===== src/rtl/puf_pkg.sv =====
// Shared definitions for the PUF race engine and the downstream overflow
// selection stage.
//   puf_state_t : race FSM state encoding
//   PUF_CNT_W   : default race counter width (also the count1/count2 width
//                 expected by the overflow selection stage)
package puf_pkg;

   typedef enum logic [1:0] {
      PUF_IDLE  = 2'd0,
      PUF_CLEAR = 2'd1,
      PUF_RACE  = 2'd2,
      PUF_HOLD  = 2'd3
   } puf_state_t;

   localparam int PUF_CNT_W = 16;

endpackage


===== src/rtl/puf_edge_sync.sv =====
// Synchronizer plus rising-edge detector for one free-running ring
// oscillator. Runs continuously so a race never starts on a stale edge.
// Ports:
//   clk  in  system clock
//   rst  in  asynchronous active-high reset
//   ro   in  oscillator input, asynchronous to clk
//   rise out one-cycle pulse per synchronized rising edge
module puf_edge_sync #(
   parameter int SYNC_STAGES = 2
) (
   input  logic clk,
   input  logic rst,
   input  logic ro,
   output logic rise
);

   logic [SYNC_STAGES-1:0] sync;
   logic                   prev;

   always_ff @(posedge clk or posedge rst) begin
      if (rst) begin
         sync <= '0;
         prev <= 1'b0;
      end else begin
         sync <= {sync[SYNC_STAGES-2:0], ro};
         prev <= sync[SYNC_STAGES-1];
      end
   end

   assign rise = sync[SYNC_STAGES-1] & ~prev;

endmodule


===== src/rtl/puf_race_counter.sv =====
// Race engine for one PUF challenge slot. A start pulse clears both
// counters, then synchronized rising edges of ro_a/ro_b are counted until
// either counter wraps. Counts and overflow flags then freeze and valid
// pulses for the overflow selection stage.
// Optional feature macro: PUF_RACE_TIMEOUT_EN adds a race cycle limit and
// the timeout output.
// Ports:
//   clk, rst            clock, asynchronous active-high reset
//   start               race request, honoured in IDLE or HOLD
//   ro_a, ro_b          ring oscillators (asynchronous)
//   busy                high in CLEAR and RACE
//   valid               one-cycle pulse on entry to HOLD
//   overflow1/2         counter A/B wrapped, held through HOLD
//   count1/2            counter A/B values
//   timeout             race hit the cycle limit (PUF_RACE_TIMEOUT_EN only)
//
// state     | meaning
// ----------+------------------------------------------------------
// PUF_IDLE  | waiting for start after reset
// PUF_CLEAR | one cycle: zero counts, flags, timeout, cycle counter
// PUF_RACE  | count edges until a counter wraps (or the time limit)
// PUF_HOLD  | results frozen; start launches a new race
module puf_race_counter
   import puf_pkg::*;
#(
   parameter int CNT_W          = PUF_CNT_W,
   parameter int SYNC_STAGES    = 2,
   parameter int TIMEOUT_CYCLES = 1048576
) (
   input  logic             clk,
   input  logic             rst,
   input  logic             start,
   input  logic             ro_a,
   input  logic             ro_b,
   output logic             busy,
   output logic             valid,
   output logic             overflow1,
   output logic             overflow2,
`ifdef PUF_RACE_TIMEOUT_EN
   output logic             timeout,
`endif
   output logic [CNT_W-1:0] count1,
   output logic [CNT_W-1:0] count2
);

   localparam logic [CNT_W-1:0] CNT_ONE = {{(CNT_W-1){1'b0}}, 1'b1};

   puf_state_t       state, state_nxt;
   logic [CNT_W-1:0] count1_nxt, count2_nxt;
   logic             overflow1_nxt, overflow2_nxt, valid_nxt;
   logic             rise_a, rise_b, wrap_a, wrap_b;

   puf_edge_sync #(.SYNC_STAGES(SYNC_STAGES)) u_sync_a (
      .clk  (clk),
      .rst  (rst),
      .ro   (ro_a),
      .rise (rise_a)
   );

   puf_edge_sync #(.SYNC_STAGES(SYNC_STAGES)) u_sync_b (
      .clk  (clk),
      .rst  (rst),
      .ro   (ro_b),
      .rise (rise_b)
   );

   assign wrap_a = rise_a & (count1 == '1);
   assign wrap_b = rise_b & (count2 == '1);
   assign busy   = (state == PUF_CLEAR) || (state == PUF_RACE);

`ifdef PUF_RACE_TIMEOUT_EN
   localparam int                TMO_W    = $clog2(TIMEOUT_CYCLES + 1);
   localparam logic [TMO_W-1:0]  TMO_LAST = TMO_W'(TIMEOUT_CYCLES - 1);
   localparam logic [TMO_W-1:0]  TMO_ONE  = TMO_W'(1);

   logic [TMO_W-1:0] tcnt, tcnt_nxt;
   logic             timeout_nxt;
`endif

   always_comb begin
      state_nxt     = state;
      count1_nxt    = count1;
      count2_nxt    = count2;
      overflow1_nxt = overflow1;
      overflow2_nxt = overflow2;
      valid_nxt     = 1'b0;
`ifdef PUF_RACE_TIMEOUT_EN
      tcnt_nxt      = tcnt;
      timeout_nxt   = timeout;
`endif
      case (state)
         PUF_IDLE, PUF_HOLD: begin
            if (start) state_nxt = PUF_CLEAR;
         end
         PUF_CLEAR: begin
            count1_nxt    = '0;
            count2_nxt    = '0;
            overflow1_nxt = 1'b0;
            overflow2_nxt = 1'b0;
`ifdef PUF_RACE_TIMEOUT_EN
            tcnt_nxt      = '0;
            timeout_nxt   = 1'b0;
`endif
            state_nxt     = PUF_RACE;
         end
         PUF_RACE: begin
            // The losing counter still takes its same-cycle edge.
            if (rise_a) count1_nxt = count1 + CNT_ONE;
            if (rise_b) count2_nxt = count2 + CNT_ONE;
`ifdef PUF_RACE_TIMEOUT_EN
            tcnt_nxt = tcnt + TMO_ONE;
`endif
            if (wrap_a || wrap_b) begin
               overflow1_nxt = wrap_a;
               overflow2_nxt = wrap_b;
               valid_nxt     = 1'b1;
               state_nxt     = PUF_HOLD;
            end
`ifdef PUF_RACE_TIMEOUT_EN
            // Overflow wins over the time limit in the same cycle.
            else if (tcnt == TMO_LAST) begin
               timeout_nxt = 1'b1;
               valid_nxt   = 1'b1;
               state_nxt   = PUF_HOLD;
            end
`endif
         end
         default: state_nxt = PUF_IDLE;
      endcase
   end

   always_ff @(posedge clk or posedge rst) begin
      if (rst) begin
         state     <= PUF_IDLE;
         count1    <= '0;
         count2    <= '0;
         overflow1 <= 1'b0;
         overflow2 <= 1'b0;
         valid     <= 1'b0;
      end else begin
         state     <= state_nxt;
         count1    <= count1_nxt;
         count2    <= count2_nxt;
         overflow1 <= overflow1_nxt;
         overflow2 <= overflow2_nxt;
         valid     <= valid_nxt;
      end
   end

`ifdef PUF_RACE_TIMEOUT_EN
   always_ff @(posedge clk or posedge rst) begin
      if (rst) begin
         tcnt    <= '0;
         timeout <= 1'b0;
      end else begin
         tcnt    <= tcnt_nxt;
         timeout <= timeout_nxt;
      end
   end
`endif

endmodule


===== config.mk =====
export PLATFORM = asap7
export DESIGN_NAME = puf_race_counter
export DESIGN_NICKNAME = d
export VERILOG_FILES = /design/src/rtl/puf_pkg.sv /design/src/rtl/puf_edge_sync.sv /design/src/rtl/puf_race_counter.sv
export SDC_FILE = /design/constraint.sdc
export NUM_CORES = 1
export LEC_CHECK = 0
export CORE_ASPECT_RATIO = 0.6
export CORE_MARGIN = 1.5
export CORE_UTILIZATION = 56
export CORNER = BC
export CTS_BUF_LIST = BUFx8_ASAP7_75t_R BUFx16f_ASAP7_75t_R
export DETAILED_ROUTE_END_ITERATION = 8
export DONT_BUFFER_PORTS = 1
export GPL_TIMING_DRIVEN = 1
export PLACE_DENSITY_LB_ADDON = 0.25
export SLEW_MARGIN = 5
export SYNTH_ARGS = -nofsm -noshare
export SYNTH_HDL_FRONTEND = slang
export SYNTH_SLANG_ARGS = --single-unit

===== constraint.sdc =====
# times in ps, capacitances in fF
create_clock -name clk -period 240 [get_ports clk]
set_input_delay 12 -clock clk [delete_from_list [all_inputs] [get_ports clk]]
set_output_delay 12 -clock clk [all_outputs]
set_load 1 [all_outputs]

==> results of run 1 <==
==> kinds of logic after synthesis <==
family	synth area share [%]
compound gates	15.2
xor+xnor	1.02
buf+inv	8.68
flops	51.6
other cells	0.139
simple gates	23.3
==> power groups by stage <==
| stage | Sequential, mW | Combinational (mW) | Clock, mW |
|---|---|---|---|
| finish | 0.233 | 0.109 | 0.189 |
| global route | 0.235 | 0.116 | 0.199 |
| detailed placement | 0.238 | 0.106 | 0 |
| floorplan | 0.241 | 0.0792 | 0 |
| CTS | 0.233 | 0.110 | 0.190 |
| global placement | 0.237 | 0.106 | 0 |
==> routing by layer <==
layer	vias up	routed length (um)	GRT usage (%)
M1	839	-	-
M7	-	0	0
M6	0	0	0
M3	184	247	11.0
M4	26	81	3.26
M5	2	16	1.39
M2	1204	227	15.4
==> through the flow <==
step | hold slack [ps] | setup slack (ps) | cells
CTS | 3.66 | 18.4 | 335
finish | -1.44 | 17.0 | 335
global placement | 2.08 | 23.4 | 316
floorplan | 2.03 | 14.3 | 271
global route | 2.05 | 12.5 | 335
detailed placement | 2.09 | 20.2 | 316
==> sequential cells by signal (all words and copies together) (netlist names) <==
signal         count
count1            16
count2            16
state              2
u_sync_a.sync      2
u_sync_b.sync      2
overflow1          1
overflow2          1
u_sync_a.prev      1
u_sync_b.prev      1
valid              1
==> Yosys cell counts, types with 3 or more instances <==
library cell   n  area, um^2
AND2x2         7       0.612
AND3x1        19        1.66
AND4x1         3       0.306
AO21x1        21        1.84
BUFx2          5       0.365
DFFASRHQNx1   43        16.3
INVx1         51        2.23
NAND2x1        7       0.612
NOR2x1         8       0.700
OA211x2        9        1.05
OAI21x1        9        1.05
OR2x2          9       0.787
OR3x1         10       0.875
OR4x1         12        1.22
OR5x1          4       0.467
==> critical path: cells and delay by family (launching register included) <==
| family | cells | cell delay, ps |
|---|---|---|
| AND/OR/NAND/NOR | 4 | 129 |
| buffers and inverters | 1 | 18 |
| AO/OA/AOI/OAI | 1 | 11 |
| flip-flops | 1 | 49 |
==> final cells by class <==
cell class                 count  area [um^2]
clock buffer                   5        0.875
clock inverter                 3        0.175
fill                         304         18.1
inverter                      51         2.23
multi-input combinational    128         12.5
sequential                    43         16.3
tap                           42         1.22
tie                           43         1.88
timing repair buffer          20         1.59
==> how the worst max path moves through the flow <==
stage / slack, ps / startpoint / to
final: 17 / count2[3] / count2[9]
after global routing: 13 / count2[3] / count2[9]
after CTS: 18 / count2[3] / count2[15]
after detailed placement: 20 / count2[3] / count2[15]
after global placement: 23 / count2[3] / count2[9]
after floorplan: 14 / count2[2] / count2[11]
==> summary.txt, run 1 <==
Clock network
  – H-tree levels: 2
  – CTS tree: done
  – Post-CTS Hold Buffers: 11
  – Worst skew pair latency: 37 ps
  – CTS Sinks: 43
  – Root buffer cell: BUFx8
  – Setup Fix Bufs, Post-CTS: 0
  – Clock buffer depth: 2
  – Num CTS Buffers: 5
  – PostCTS Resize Cnt: 0
  – Clock transition at path regs: 13 ps

Power
  – Ratio of total power to cell area: 14500 nW/um^2
  – Reg power frac: 43.9%
  – Lkg Pwr: 17.2 nW
  – Switch Pwr: 0.169 mW
  – Total power: 0.532 mW
  – Maximum vdd drop: 6320 uV
  – Int Pwr: 0.363 mW
  – Switching part of the total: 31.7%
  – Logic pwr share: 20.5%
  – Clock network power share: 35.6%

Die
  – DIE AREA: 112 um^2
  – Initial Util: 57.6%
  – Die W: 12.7 um
  – Placeable Area: 54.8 um^2
  – Die Y: 8.82 um
  – Num rows: 21
  – Ports: 41

Run status
  – Failing checks: hold timing
  – Status: complete, but fails checks

Synth
  – Syn Area/Cell: 0.138 um^2
  – Register area share after synthesis: 51.6%
  – Yosys warns: 1
  – Synth Register Bits: 43
  – Asr flop ratio synth: 100%
  – Top_reg_cell synth: DFFASRHQNx1
  – Gate Count Post-Synth: 229
  – Cell Area, Synth: 31.6 um^2
  – Cell variety after synth: 23

STA
  – Skew final: 2.31 ps
  – Hold Fails Final Rpt: 4
  – Achievable frequency: 4490 MHz
  – Setup TNS: 0 ps
  – Max transition margin: 65.8%
  – RSZ-0062 raised after global routing: no
  – Final setup fails: 0
  – Hold_ws: -1.44 ps
  – Final Slew Violations: 0
  – Worst slew pin tran: 109 ps
  – Final min period: 223 ps
  – Final Cycle Share: 92.9%

Final layout
  – Most common cell after layout, fill and taps aside: INVx1
  – N_diodes: 0
  – Share of layout cells above drive strength 1: 20.8%
  – Area delta synth->final: 16.4%
  – Post-route cell area: 36.8 um^2
  – Commonest non-fill, non-tap cells in the layout: INVx1, DFFASRHQNx1, TIEHIx1, AO21x1, AND3x1
  – Final nets: 297
  – Util after Layout: 67.1%

Critical path
  – Worst reg2reg path endpoint: count2[9]
  – R2R depth: 6
  – Crit path kind: reg -> reg
  – Crit path required time: 263 ps
  – Critical Path AT: 246 ps
  – Slowest stage cell, crit path: DFFASRHQNx1
  – Crit end category: flop
  – CP dominant cell by count: OR5x1
  – Worst setup SP type: flop
  – Worst R2R Setup Slack: 17 ps
  – CP max stage delay: 49 ps
  – CP Cell Sequence: OR5x1 -> OR5x1 -> BUFx3 -> OR4x1 -> OAI21x1 -> AND3x1
  – Max FO, Critical Path: 4
  – Worst r2r src: count2[3]

Placement
  – Port Buf Inserts: 0
  – GPL Wtd Cong: 0.521
  – Placement Cell Area: 34.9 um^2
  – DP Wirelength: 435 um

Global route
  – GRT Total Usage: 6.30%
  – First-pass GRT wire length: 929 um
  – Pin count of the biggest net entering global routing: 44
  – Vias in the first global route: 1943
  – Total gr overflow: 0

Routing
  – Via Count: 2255
  – DRC violations left: 0
  – Final WL: 572 um
  – Via/cell ratio: 6.73
  – Per-cell routed wire length: 1.71 um
  – 1st-iter DRT viols: 89
  – DRT Pass-1 Iters: 3
  – Routed Antenna Nets: 0

Min path
  – Type of the worst min-delay path: in -> async

Job
  – Max Cap Viol: 0
Note: power is estimated with default switching activity, not from simulation.
==> inputs of run 2 (changes only) <==
- CORE_UTILIZATION: 56 -> 50
- GPL_TIMING_DRIVEN: 1 -> 0
- PLACE_DENSITY_LB_ADDON: 0.25 -> 0.1
==> summary.txt, run 2 (same netlist as run 1, synthesis figures left out) <==
Final layout
  – Final nets: 297
  – Fill count: 355
  – Share of layout cells above drive strength 1: 20.8%
  – N_diodes: 0
  – Area delta synth->final: 16.8%
  – Biggest regs: count1 x16, count2 x16
  – Most common cell after layout, fill and taps aside: INVx1
  – Commonest non-fill, non-tap cells in the layout: INVx1, DFFASRHQNx1, TIEHIx1, AO21x1, AND3x1

Die
  – Ports: 41
  – DIE AREA: 121 um^2
  – Die W: 13.3 um
  – Initial Util: 52.1%
  – Placeable Area: 60.6 um^2
  – Die Y: 9.15 um
  – Num rows: 22

Clock network
  – H-tree levels: 2
  – Root buffer cell: BUFx8
  – Num CTS Buffers: 5
  – CTS Sinks: 43
  – Clock transition at path regs: 12 ps
  – Clock buffer depth: 2
  – Worst skew pair latency: 37 ps
  – CTS tree: done

Global route
  – First-pass GRT wire length: 988 um
  – Total gr overflow: 0
  – Vias in the first global route: 2033
  – GRT Total Usage: 6.21%
  – Pin count of the biggest net entering global routing: 44

Power
  – Ratio of total power to cell area: 14400 nW/um^2
  – Lkg Pwr: 17.4 nW
  – Maximum vdd drop: 6060 uV

Critical path
  – Slowest stage cell, crit path: DFFASRHQNx1
  – Crit path kind: reg -> reg
  – Crit end category: flop
  – CP max stage delay: 52 ps
  – CP Cell Sequence: OR5x1 -> OR5x2 -> OR3x2 -> BUFx6f -> OA211x2 -> AO21x2
  – Max FO, Critical Path: 10
  – Critical Path AT: 270 ps
  – Worst setup SP type: flop
  – Crit path required time: 273 ps

Placement
  – Port Buf Inserts: 0
  – GPL Wtd Cong: 0.507
  – DP Wirelength: 455 um
  – Dpl ws: 0.695 ps

Routing
  – DRC violations left: 0
  – Via Count: 2271
  – DRT Pass-1 Iters: 2
  – Final WL: 608 um
  – Per-cell routed wire length: 1.80 um
  – 1st-iter DRT viols: 73
  – Routed Antenna Nets: 0
  – Via/cell ratio: 6.74

STA
  – Skew final: 2.37 ps
  – Setup TNS: 0 ps
  – Final Cycle Share: 98.6%
  – Achievable frequency: 4220 MHz
  – Hold Fails Final Rpt: 0
  – Final min period: 237 ps
  – Final setup fails: 0
  – Max transition margin: 17.1%
  – Final Slew Violations: 0
  – Fin worst setup slack: 3.24 ps
  – Worst slew pin tran: 265 ps

Min path
  – Type of the worst min-delay path: in -> reg

Run status
  – Status: finished clean

Job
  – Max Cap Viol: 0
-- run 2: cell count changes in the layout (fill, tap and decap cells not counted), moves of 2 or more --
cell   before  now
INVx1      51   53
INVx2       3    1
BUFx2      11   15
BUFx3       9    4
-- run 2: where the power goes --
group	total, mW	switching [mW]	internal (mW)	leakage, nW
logic	0.108	0.0548	0.0536	12.0
clock network	0.185	0.0875	0.0977	0.826
registers	0.237	0.0242	0.213	4.54
total	0.531	0.167	0.364	17.4
-- run 2: area by class of cell --
cell class	instances	area [um^2]	share of cell area [%]
flip-flops and latches	43	16.3	44.2
multi-input cells	128	12.6	34.1
inverters	51	2.23	6.05
tie cells	43	1.88	5.10
well taps	44	1.28	3.48
repair buffers	14	1.08	2.93
clock buffers	5	0.875	2.37
plain buffers	6	0.510	1.38
clock inverters	3	0.146	0.396
-- run 2: worst max-delay path: cells and delay by family, from the launching register on --
| family | cells | cell delay, ps |
|---|---|---|
| DFF | 1 | 52 |
| buffers and inverters | 1 | 18 |
| AOI/OAI and AO/OA | 2 | 42 |
| and+or+nand+nor | 3 | 118 |
-- run 2: stage by stage --
step           cell area (um^2)  cells  power (mW)  utilization, %  hold slack, ps
6_report                   36.9    337       0.531            60.8            3.77
5_1_grt                    36.9    337       0.551            60.8            3.50
4_1_cts                    36.5    334       0.526            60.2            3.79
3_5_place_dp               34.7    315       0.333            57.2            2.09
3_3_place_gp               34.7    315       0.331            57.2            2.09
2_1_floorplan              33.4    271       0.321               -            2.03
-- run 2: path summary, 6_finish.rpt --
path	slack (ps)	endpoint	cells past startpoint	start
hold reg to reg	32	u_sync_b.sync[1]	1	u_sync_b.sync[0]
setup / recovery	3	count2[15]	6	count2[0]
min in group asynchronous	30	count2[3]	1	rst
max in group asynchronous	169	count2[13]	1	rst
setup reg to reg	3	count2[15]	6	count2[0]
hold / removal	4	state[0]	3	start
-- run 2: routing by layer --
layer,vias to the layer above,global-route usage (%),wire [um]
M4,31,3.04,65
M3,131,10.8,262
M2,1270,15.4,263
M1,839,-,-
M6,0,0,0
M7,-,0,0
M5,0,1.31,18
-- run 2: what timing repair did --
action,in CTS,in global routing
endpoints found under the hold margin,4,0
endpoints found under the setup margin,2,5
setup buffers,1,3
resized for setup,0,2
hold buffers,10,0
